===== src/rtl/mem_write_scheduler_pkg.sv =====
// Shared definitions for the three-core write scheduler: FSM encodings,
// requester count, parameter defaults and the round-robin index helper.
package mem_write_scheduler_pkg;

    localparam int N_REQ       = 3;
    localparam int DATA_W_DEF  = 2;
    localparam int TIMEOUT_DEF = 15;

    localparam logic [1:0] ST_IDLE  = 2'd0;
    localparam logic [1:0] ST_GRANT = 2'd1;
    localparam logic [1:0] ST_WRITE = 2'd2;
    localparam logic [1:0] ST_ACK   = 2'd3;

    // Candidate index 'offset' places after the last winner, wrapping at N_REQ.
    function automatic logic [1:0] rrIndex(input logic [1:0] last, input int offset);
        int s;
        s = int'(last) + 1 + offset;
        return 2'(s % N_REQ);
    endfunction

endpackage


===== src/rtl/mem_write_scheduler_rr_pick3.sv =====
// Combinational round-robin picker for three requesters; the search starts
// one position after the last winner.
module rr_pick3
    import mem_write_scheduler_pkg::*;
(
    input  logic [2:0] req_i,
    input  logic [1:0] last_i,
    output logic       valid_o,
    output logic [1:0] idx_o
);

    logic [1:0] cand;

    always_comb begin
        valid_o = 1'b0;
        idx_o   = 2'd0;
        cand    = 2'd0;
        for (int k = 0; k < N_REQ; k++) begin
            cand = rrIndex(last_i, k);
            if (!valid_o && req_i[cand]) begin
                valid_o = 1'b1;
                idx_o   = cand;
            end
        end
    end

endmodule


===== src/rtl/mem_write_scheduler.sv =====
// Arbitrates three cores for a single shared memory word (IDLE/GRANT/WRITE/ACK).
// Define ARB_TIMEOUT_EN to abort a grant whose data never arrives.
module mem_write_scheduler
    import mem_write_scheduler_pkg::*;
#(
    parameter int DATA_W  = DATA_W_DEF,
    parameter int TIMEOUT = TIMEOUT_DEF
) (
    input  logic              CLK,
    input  logic              RST,
    input  logic              WE_0,
    input  logic              WE_1,
    input  logic              WE_2,
    input  logic [DATA_W-1:0] WD_0,
    input  logic [DATA_W-1:0] WD_1,
    input  logic [DATA_W-1:0] WD_2,
    input  logic              WV_0,
    input  logic              WV_1,
    input  logic              WV_2,
    output logic              WT_0,
    output logic              WT_1,
    output logic              WT_2,
    output logic              DONE_0,
    output logic              DONE_1,
    output logic              DONE_2,
    output logic              ABORT,
    output logic              MEM_WE,
    output logic [DATA_W-1:0] MEM_WD,
    output logic [1:0]        MEM_SRC
);

    logic [1:0]        state_q, state_d;
    logic [1:0]        win_q, win_d;
    logic [1:0]        last_q, last_d;
    logic [DATA_W-1:0] data_q, data_d;
    logic [1:0]        src_q, src_d;
    logic              mask_q, mask_d;
    logic [2:0]        wt_q, wt_d;
    logic [2:0]        done_q, done_d;
    logic              memWe_q, memWe_d;
    logic              abort_q, abort_d;

    logic [2:0]        weVec, wvVec, reqMasked;
    logic [DATA_W-1:0] wdSel;
    logic              pickValid;
    logic [1:0]        pickIdx;

`ifdef ARB_TIMEOUT_EN
    localparam int CNT_W = $clog2(TIMEOUT + 1);
    logic [CNT_W-1:0] cnt_q, cnt_d;
`endif

    assign weVec = {WE_2, WE_1, WE_0};
    assign wvVec = {WV_2, WV_1, WV_0};

    // The core served last is hidden for one IDLE cycle so it cannot hog the word.
    assign reqMasked = weVec & ~(mask_q ? (3'b001 << win_q) : 3'b000);

    always_comb begin
        case (win_q)
            2'd1:    wdSel = WD_1;
            2'd2:    wdSel = WD_2;
            default: wdSel = WD_0;
        endcase
    end

    rr_pick3 u_pick (
        .req_i   (reqMasked),
        .last_i  (last_q),
        .valid_o (pickValid),
        .idx_o   (pickIdx)
    );

    always_comb begin
        state_d = state_q;
        win_d   = win_q;
        last_d  = last_q;
        data_d  = data_q;
        src_d   = src_q;
        mask_d  = 1'b0;
        abort_d = 1'b0;
`ifdef ARB_TIMEOUT_EN
        cnt_d   = cnt_q;
`endif
        case (state_q)
            ST_IDLE: begin
                if (pickValid) begin
                    state_d = ST_GRANT;
                    win_d   = pickIdx;
                    last_d  = pickIdx;
`ifdef ARB_TIMEOUT_EN
                    cnt_d   = '0;
`endif
                end
            end
            ST_GRANT: begin
                // A data strobe wins over a request that drops in the same cycle.
                if (wvVec[win_q]) begin
                    data_d  = wdSel;
                    src_d   = win_q;
                    state_d = ST_WRITE;
                end else if (!weVec[win_q]) begin
                    state_d = ST_IDLE;
`ifdef ARB_TIMEOUT_EN
                end else if (cnt_q == CNT_W'(TIMEOUT - 1)) begin
                    state_d = ST_IDLE;
                    abort_d = 1'b1;
                end else begin
                    cnt_d   = cnt_q + CNT_W'(1);
`endif
                end
            end
            ST_WRITE: state_d = ST_ACK;
            ST_ACK: begin
                state_d = ST_IDLE;
                mask_d  = 1'b1;
            end
            default: state_d = ST_IDLE;
        endcase

        wt_d    = (state_d == ST_GRANT || state_d == ST_WRITE) ? (3'b001 << win_d) : 3'b000;
        done_d  = (state_d == ST_ACK) ? (3'b001 << win_d) : 3'b000;
        memWe_d = (state_d == ST_WRITE);
    end

    always_ff @(posedge CLK or posedge RST) begin
        if (RST) begin
            state_q <= ST_IDLE;
            win_q   <= 2'd0;
            last_q  <= 2'd2;
            data_q  <= '0;
            src_q   <= 2'd0;
            mask_q  <= 1'b0;
            wt_q    <= 3'b000;
            done_q  <= 3'b000;
            memWe_q <= 1'b0;
            abort_q <= 1'b0;
        end else begin
            state_q <= state_d;
            win_q   <= win_d;
            last_q  <= last_d;
            data_q  <= data_d;
            src_q   <= src_d;
            mask_q  <= mask_d;
            wt_q    <= wt_d;
            done_q  <= done_d;
            memWe_q <= memWe_d;
            abort_q <= abort_d;
        end
    end

`ifdef ARB_TIMEOUT_EN
    always_ff @(posedge CLK or posedge RST) begin
        if (RST) cnt_q <= '0;
        else     cnt_q <= cnt_d;
    end
    assign ABORT = abort_q;
`else
    assign ABORT = 1'b0;
`endif

    assign {WT_2, WT_1, WT_0}       = wt_q;
    assign {DONE_2, DONE_1, DONE_0} = done_q;
    assign MEM_WE  = memWe_q;
    assign MEM_WD  = data_q;
    assign MEM_SRC = src_q;

endmodule


===== config.mk =====
export PLATFORM = asap7
export DESIGN_NAME = mem_write_scheduler
export DESIGN_NICKNAME = d
export VERILOG_FILES = /design/src/rtl/mem_write_scheduler_pkg.sv /design/src/rtl/mem_write_scheduler_rr_pick3.sv /design/src/rtl/mem_write_scheduler.sv
export SDC_FILE = /design/constraint.sdc
export NUM_CORES = 1
export LEC_CHECK = 0
export ABC_AREA = 1
export BUFFER_PORTS_ARGS = -buffer_cell BUFx2_ASAP7_75t_R
export CORE_MARGIN = 1
export CORE_UTILIZATION = 50
export CORNER = BC
export CTS_CLUSTER_SIZE = 28
export DETAILED_ROUTE_END_ITERATION = 16
export PLACE_DENSITY_LB_ADDON = 0.15
export SYNTH_ARGS = -nofsm -noshare
export SYNTH_HDL_FRONTEND = slang
export SYNTH_SLANG_ARGS = --single-unit

===== constraint.sdc =====
# times in ps, capacitances in fF
create_clock -name CLK -period 410 [get_ports CLK]
set_input_delay 82 -clock CLK [delete_from_list [all_inputs] [get_ports CLK]]
set_output_delay 82 -clock CLK [all_outputs]
set_load 2 [all_outputs]

==> impl_metrics.ini, run 1 <==
[setup_path]
cp.arrival_ps = 285
path_class = reg2reg
cp.required_ps = 431
crit_family = simple AND/OR/NAND/NOR gates
end_kind = register
critPathLaunchType = register
critPathMaxStageDelay_ps = 85
crit_chain = INVx8 -> NAND2x2 -> OAI21x1 -> NAND2x2 -> NAND3x1 -> NAND2x1 -> OAI21x1 -> NAND2x1 -> INVx1 -> NOR2x1 -> NOR3x1
crit_buf_inv = 2
critPathMaxFanout = 9
slowest_stage = DFFASRHQNx1

[drt]
wl_um = 323
wire_per_inst_um = 1.35
drt_iter0_markers = 13
avgViaCountPerCell = 5.61
ant_nets = 0
first_pass_iters = 2
drc_errors = 0
vias = 1340

[final_layout]
layout_commonest_cell = INVx1
drive_gt1_share_pct = 26.4
diodes = 0
area_delta_synth_final_pct = 17.0
stdcell_area_um2 = 23.5
final_cell_mix = 29 x INVx1, 27 x BUFx2, 18 x DFFASRHQNx1, 18 x TIEHIx1, 16 x NAND2x1
fin_nets = 208

[timing]
slew_headroom_pct = 65.3
fin_setup_tns_ps = 0
clock_skew_ps = 2.36
fin_crit_sh_pct = 64.4
hold_viol = 0
fmax_mhz = 3790
maxSlewViolCount = 0
worst_slew_pin_slew_ps = 111
setup_viol = 0
rsz0062_at_grt = false
finalCriticalPeriod_ps = 264

[cts]
ctsResizeCount = 0
cts_tree = built
cts_setup_buffers = 0
cts.sinks = 18
clkLatencyLatePin_ps = 32
ctsHoldBuffers = 0
clkTransAtPathRegs_ps = 22
cts_buffers = 3
clock_path_buffers = 2
cts-root-buf = BUFx2
htreeDepth = 1

[pwr]
vdd.ir_drop.worst_mv = 6.08
power.leakage_nw = 10.7
total_power_uw = 504
power_density_nw_per_um2 = 21500

[floorplan]
die_y_um = 8.33
die_area_um2 = 69.4
rows = 23
initial_core_util_pct = 51.5
io_pins = 26
core_region_area_um2 = 38.9
fp.dieW_um = 8.33

[synthesis]
synthTopCellsByArea = DFFASRHQNx1 34%, OAI21x1 8.1%, NAND2x1 7.0%
yosysTopAreaCell = DFFASRHQNx1
synth_top_cell_area_share_pct = 34.0
yosysSeqAreaShare_pct = 34.0
postSynthCellCount = 154
synth_area_um2 = 20.0
yosysUniqueCellTypes = 27
avgSynthCellArea_um2 = 0.130
ys_ff_latch = 18
yosys_warnings = 1

[hold_path]
min_path_type = reg2reg

[global_routing]
grt_max_degree = 19
grt_overflow = 0
track_usage_pct = 6.26
grt_pass1_vias = 1286
grt_pass1_wl_um = 563

[place]
detailed_place_hpwl_um = 275
place.gp.congestion = 0.517
dpl_cell_area_um2 = 23.1
io_buffers = 24

[outcome]
outcome = complete, no violations

[job]
drv_cap = 0
==> routing by layer <==
layer,up-vias,wire [µm],global-route usage [%]
M5,0,11,1.33
M1,536,-,-
M7,-,0,0
M3,53,167,13.0
M4,14,22,2.18
M2,737,121,14.0
M6,0,0,0
==> cell type report <==
cell class	count	area [µm²]
inverter	35	1.74
tie	19	0.831
sequential	18	6.82
clock buffer	4	0.394
multi-input combinational	93	10.6
fill	217	15.4
timing repair buffer	24	1.75
tap	46	1.34
==> power by group <==
| group | internal [mW] | switching [mW] |
|---|---|---|
| Clock | 0.0209 | 0.0197 |
| Sequential | 0.0938 | 0.0366 |
| Combinational | 0.123 | 0.210 |
| Total | 0.237 | 0.267 |
==> logic make-up (layout without fill, tap and decap cells) <==
logic type / after synthesis / after routing / share of synthesized area, %
other cells: 2 / 19 / 0.436
flops: 18 / 18 / 34.0
buf+inv: 41 / 63 / 12.7
xor+xnor: 1 / 1 / 0.800
compound gates: 33 / 33 / 18.9
simple gates: 59 / 59 / 33.1
==> worst register-to-register path, stage delays in order (launching register included) <==
cell and delay (ps):
DFFASRHQNx1 85, INVx8 18, NAND2x2 9, OAI21x1 24, NAND2x2 14, NAND3x1 17, NAND2x1 14, OAI21x1 21
NAND2x1 16, INVx1 11, NOR2x1 15, NOR3x1 10
==> worst paths after layout <==
path / start / to / slack, ps / cells after the start
max in group asynchronous: RST / last_q[1]$_DFFE_PP1P_ / 291 / 2
hold reg to reg: state_q[1]$_DFF_PP0_ / mask_q$_DFF_PP0_ / 41 / 1
hold / removal: state_q[1]$_DFF_PP0_ / mask_q$_DFF_PP0_ / 41 / 1
min in group asynchronous: RST / MEM_WD[0]$_DFFE_PP0P_ / 72 / 2
setup / recovery: win_q[1]$_DFF_PP0_ / done_q[1]$_DFF_PP0_ / 146 / 11
setup reg to reg: win_q[1]$_DFF_PP0_ / done_q[1]$_DFF_PP0_ / 146 / 11
==> Yosys cell counts, drive strengths merged <==
cell type and number:
INV 35, NAND2 24, DFFASRHQN 18, NOR2 15
OAI21 14, AOI21 9, NOR3 8, AO21 7
BUF 6, AND3 4, AND2 3, AND5 2
AO221 2, AOI221 1, NAND3 1, OR2 1
OR3 1, TIEHI 1, TIELO 1, XNOR2 1
==> registers in the layout, indices dropped and copies added, names as in the netlist <==
register,cells
MEM_WE,1
MEM_SRC,2
wt_q,3
MEM_WD,2
last_q,2
mask_q,1
state_q,2
win_q,2
done_q,3
==> metrics by stage <==
stage	setup slack [ps]	hold WS, ps	util (%)	std cells
after floorplan	184	37.7	-	171
after global placement	151	40.3	59.3	235
after detailed placement	147	40.2	59.3	235
after CTS	145	40.4	60.3	239
after global routing	135	42.0	60.3	239
final	146	40.8	60.3	239
(Power assumes the default switching activity.)
==> inputs of run 2 (changes only) <==
==> constraint.sdc (replaced) <==
# times in ps, capacitances in fF
create_clock -name CLK -period 240 [get_ports CLK]
set_input_delay 48 -clock CLK [delete_from_list [all_inputs] [get_ports CLK]]
set_output_delay 48 -clock CLK [all_outputs]
set_load 2 [all_outputs]
==> run 2 against run 1 <==
Net effect: register-to-register slack got worse by 140 ps; cell count is 5.9% higher; sequential power up 51%; utilization increased by 3.6 points; die area unchanged; global-route usage increased by 0.34 points; largest power group unchanged.
==> impl_metrics.ini, run 2 (synthesis results as in run 1) <==
[timing]
setup_viol = 0
finalCriticalPeriod_ps = 231
maxSlewViolCount = 0
rsz0062_at_grt = false
hold_viol = 0
worst_slew_pin_slew_ps = 52.9
clock_skew_ps = 2.68
fin_crit_sh_pct = 96.4
fin_setup_tns_ps = 0
fin_hold_ws_ps = 21.4
fmax_mhz = 4320
slew_headroom_pct = 83.5

[setup_path]
slowest_stage = DFFASRHQNx1
path_class = reg2reg
critPathMaxFanout = 5
end_kind = register
cp.required_ps = 260
critPathMaxStageDelay_ps = 45
cp_common_cell = OAI21x1
crit_chain = BUFx6f -> BUFx6f -> NAND2x2 -> OAI21x1 -> NOR2x1 -> OAI21x1 -> NAND2x1 -> OAI21x1 -> NAND2x1 -> INVx1 -> NOR2x1 -> NOR3x1
cp.arrival_ps = 252
critPathLaunchType = register

[place]
dpl.cell_count = 242
detailed_place_hpwl_um = 288
place.gp.congestion = 0.522
io_buffers = 24

[pwr]
clkPwrFrac_pct = 7.7
power.leakage_nw = 12.2
p_switching_uw = 470
sequentialPowerShare_pct = 21.2
power_density_nw_per_um2 = 37200
combPwrFrac_pct = 71.1
internal_power_uw = 455
vdd.ir_drop.worst_mv = 10.2
total_power_uw = 925
p_sw_share_pct = 50.9

[cts]
cts_buffers = 3
clkLatencyLatePin_ps = 33
cts_tree = built
clock_path_buffers = 2
htreeDepth = 1
clkTransAtPathRegs_ps = 23
cts.sinks = 18
cts-root-buf = BUFx2

[drt]
avgViaCountPerCell = 5.42
ant_nets = 0
wl_um = 342
drt_iter0_markers = 21
drc_errors = 0
vias = 1372
wire_per_inst_um = 1.35
first_pass_iters = 4

[global_routing]
track_usage_pct = 6.60
grt_pass1_wl_um = 575
grt_pass1_vias = 1312
grt_overflow = 0
grt_max_degree = 12

[floorplan]
die_y_um = 8.33
initial_core_util_pct = 51.5
io_pins = 26
die_area_um2 = 69.4
core_region_area_um2 = 38.9
rows = 23
fp.dieW_um = 8.33

[final_layout]
final_cell_mix = 28 x INVx1, 27 x BUFx2, 18 x DFFASRHQNx1, 18 x TIEHIx1, 16 x NAND2x1
largestRegisters = done_q: 3 flops, wt_q: 3 flops
fillers = 226
area_delta_synth_final_pct = 24.1
instances_no_fill = 253
multi_input_area_um2 = 10.6
diodes = 0
drive_gt1_share_pct = 31.9
final_util_pct = 63.9
area.sequential_um2 = 6.82
layout_commonest_cell = INVx1
fin_nets = 222

[job]
drv_cap = 0

[outcome]
outcome = complete, no violations

[hold_path]
min_path_type = in2async
run 2: changes by cell type in the layout (fill, tap and decap cells not counted), sizes merged:
| cell | change |
|---|---|
| BUF | +14 |
run 2: cell type report:
type	count	area share, %
Tie cell	19	3.34
Clock buffer	4	1.58
Inverter	35	7.03
Tap cell	46	5.39
Multi-Input combinational cell	93	42.6
Timing Repair Buffer	38	12.7
Sequential cell	18	27.4
run 2: final timing paths:
kind                                           start                     end  slack, ps  cells past startpoint
worst max-delay path              win_q[1]$_DFF_PP0_       wt_q[1]$_DFF_PP0_          9                     12
worst min-delay path                             RST  MEM_SRC[0]$_DFFE_PP0P_         21                      2
worst max register to register    win_q[1]$_DFF_PP0_       wt_q[1]$_DFF_PP0_          9                     12
worst min register to register  state_q[1]$_DFF_PP0_        mask_q$_DFF_PP0_         40                      1
max in group asynchronous                        RST      win_q[0]$_DFF_PP0_        174                      3
min in group CLK                state_q[1]$_DFF_PP0_        mask_q$_DFF_PP0_         40                      1
run 2: worst max-delay path, delay by kind of cell, from the launching register on:
| family | cells | cell delay (ps) |
|---|---|---|
| AND/OR/NAND/NOR | 6 | 75 |
| buffers and inverters | 3 | 43 |
| flip-flops | 1 | 45 |
| AO/OA/AOI/OAI | 3 | 53 |
run 2: power groups by stage:
| stage | Combinational (mW) | Sequential [mW] | Clock, mW |
|---|---|---|---|
| after floorplan | 0.565 | 0.191 | 0 |
| after global placement | 0.620 | 0.200 | 0 |
| after detailed placement | 0.625 | 0.201 | 0 |
| after CTS | 0.626 | 0.198 | 0.0717 |
| after global routing | 0.688 | 0.200 | 0.0760 |
| final | 0.658 | 0.196 | 0.0709 |
run 2: layer usage:
metal  global-route usage, %  up-vias  share of wire (%)  wire length [µm]
M3                      14.3       47                 52               179
M5                      2.03        0                3.8                13
M1                         -      564                  -                 -
M7                         0        -                  0                 0
M6                         0        0                  0                 0
M2                      13.5      744                 37               128
M4                      2.30       17                5.8                20
run 2: per-stage QoR:
stage / setup slack, ps / area, µm²
after global placement: 9.72 / 23.8
after floorplan: 13.7 / 20.8
final: 8.58 / 24.9
after global routing: 0.581 / 24.9
after CTS: 3.65 / 24.2
after detailed placement: 5.39 / 23.8
run 2: what timing repair did:
item                       4_1_cts  5_1_grt
hold buffers                     0        0
setup buffers                    0        7
setup endpoints to repair        0        4
gates resized for setup          0        1
==> inputs of run 3 (changes only) <==
--- a/config.mk
+++ b/config.mk
@@ -7,11 +7,12 @@
 export LEC_CHECK = 0
 export ABC_AREA = 1
 export BUFFER_PORTS_ARGS = -buffer_cell BUFx2_ASAP7_75t_R
-export CORE_MARGIN = 1
+export CORE_MARGIN = 0.75
 export CORE_UTILIZATION = 50
 export CORNER = BC
 export CTS_CLUSTER_SIZE = 28
 export DETAILED_ROUTE_END_ITERATION = 16
+export HOLD_SLACK_MARGIN = 3.0
 export PLACE_DENSITY_LB_ADDON = 0.15
 export SYNTH_ARGS = -nofsm -noshare
 export SYNTH_HDL_FRONTEND = slang
==> run 3 against run 2 <==
Net effect: clock skew is 0.37 ps lower; critical path depth is 2 lower; power is 3.4% higher; utilization is 0.79 points higher; via count is 5.8% higher; sequential cell count stayed put; cell count is 2.4% higher; sequential share of layout area is 0.57 points lower; sequential power hardly changed; clock power is 1% higher.
==> impl_metrics.ini, run 3 (synthesis results as in run 1) <==
[outcome]
outcome = complete, no violations

[cts]
cts.sinks = 18
cts_tree = built
clock_path_buffers = 2
cts-root-buf = BUFx2
cts_buffers = 3
htreeDepth = 1
clkLatencyLatePin_ps = 33
clkTransAtPathRegs_ps = 23

[timing]
final.setup.worst_slack_ps = 2.09
setup_viol = 0
clock_skew_ps = 2.32
fin_hold_ws_ps = 22.2
fin_crit_sh_pct = 99.1
slew_headroom_pct = 82.7
rsz0062_at_grt = true
hold_viol = 0
fmax_mhz = 4200
maxSlewViolCount = 0
finalCriticalPeriod_ps = 238
worst_slew_pin_slew_ps = 55.3

[floorplan]
io_pins = 26
rows = 23
core_region_area_um2 = 39.2
fp.dieW_um = 7.83
die_area_um2 = 61.3
die_y_um = 7.83
initial_core_util_pct = 51.1

[drt]
first_pass_iters = 2
wl_um = 368
drt_iter0_markers = 6
ant_nets = 0
avgViaCountPerCell = 5.61
drc_errors = 0
wire_per_inst_um = 1.42
vias = 1452

[pwr]
power_density_nw_per_um2 = 37700
power.leakage_nw = 12.7
vdd.ir_drop.worst_mv = 9.95

[setup_path]
critPathMaxFanout = 6
cp.arrival_ps = 259
cp.required_ps = 261
end_kind = register
critPathLaunchType = register
path_class = reg2reg
reg2reg_depth = 10

[global_routing]
grt_pass1_vias = 1397
grt_max_degree = 12
track_usage_pct = 7.62
grt_pass1_wl_um = 580
grt_overflow = 0

[place]
detailed_place_hpwl_um = 290
place.gp.congestion = 0.565
io_buffers = 24
pre_cts_ws_ps = 6.47
dpl.cell_count = 241

[final_layout]
fin_nets = 228
instances_no_fill = 259
layout_commonest_cell = INVx1
diodes = 0
final_util_pct = 64.7
area_delta_synth_final_pct = 26.7
drive_gt1_share_pct = 33.8
largestRegisters = done_q: 3 flops, wt_q: 3 flops
final_cell_mix = 28 x INVx1, 27 x BUFx2, 18 x DFFASRHQNx1, 18 x TIEHIx1, 17 x BUFx3

[job]
drv_cap = 0

[hold_path]
min_path_type = in2async
## run 3: critical path: stages, from the launching register on
cell	delay, ps
DFFASRHQNx1	58
XNOR2x2	41
INVx2	12
NOR2x1	13
OAI21x1	15
NAND2x1	12
OAI21x1	22
NAND2x1	14
INVx1	11
NOR2x1	15
NOR3x1	10
## run 3: layout make-up
cell class | instances | area (µm²)
inverter | 35 | 1.75
clock buffer | 4 | 0.394
tap | 46 | 1.34
timing repair buffer | 44 | 3.67
tie | 19 | 0.831
multi-input combinational | 93 | 10.6
sequential | 18 | 6.82
fill | 231 | 13.8
## run 3: metrics by stage
step | instance area [µm²] | TNS (ps) | power, mW
detailed placement | 23.6 | 0 | 0.820
finish | 25.4 | 0 | 0.956
global placement | 23.6 | 0 | 0.812
CTS | 24.0 | 0 | 0.891
floorplan | 20.8 | 0 | 0.756
global route | 25.4 | -3.25 | 0.993
## run 3: power by group
part	switching [mW]	leakage, nW	internal (mW)	total (mW)
combinational	0.415	10.5	0.276	0.691
sequential	0.0337	1.96	0.160	0.194
clock	0.0361	0.283	0.0357	0.0717
## run 3: layer usage
metal | GRT usage [%] | share of wire (%) | vias up | routed length (µm)
M3 | 17.8 | 55 | 67 | 204
M2 | 14.8 | 34 | 792 | 126
M1 | - | - | 576 | -
M5 | 2.14 | 3.5 | 0 | 13
M6 | 0 | 0 | 0 | 0
M4 | 1.82 | 6.3 | 17 | 23
M7 | 0 | 0 | - | 0
## run 3: path summary, 6_finish.rpt
| path | from | endpoint | slack (ps) |
|---|---|---|---|
| max in group asynchronous | RST | state_q[0]$_DFF_PP0_ | 172 |
| worst max register to register | last_q[0]$_DFFE_PP0P_ | wt_q[1]$_DFF_PP0_ | 2 |
| worst min-delay path | RST | MEM_WE$_DFF_PP0_ | 22 |
| worst min register to register | state_q[1]$_DFF_PP0_ | mask_q$_DFF_PP0_ | 38 |
| worst max-delay path | last_q[0]$_DFFE_PP0P_ | wt_q[1]$_DFF_PP0_ | 2 |
| min in group CLK | state_q[1]$_DFF_PP0_ | mask_q$_DFF_PP0_ | 38 |
## run 3: repair_timing
action / 4_1_cts / 5_1_grt
setup buffers: 0 / 14
resized for setup: 0 / 1
hold buffers: 0 / 0
hold endpoints to repair: 0 / 0
endpoints found under the setup margin: 0 / 5
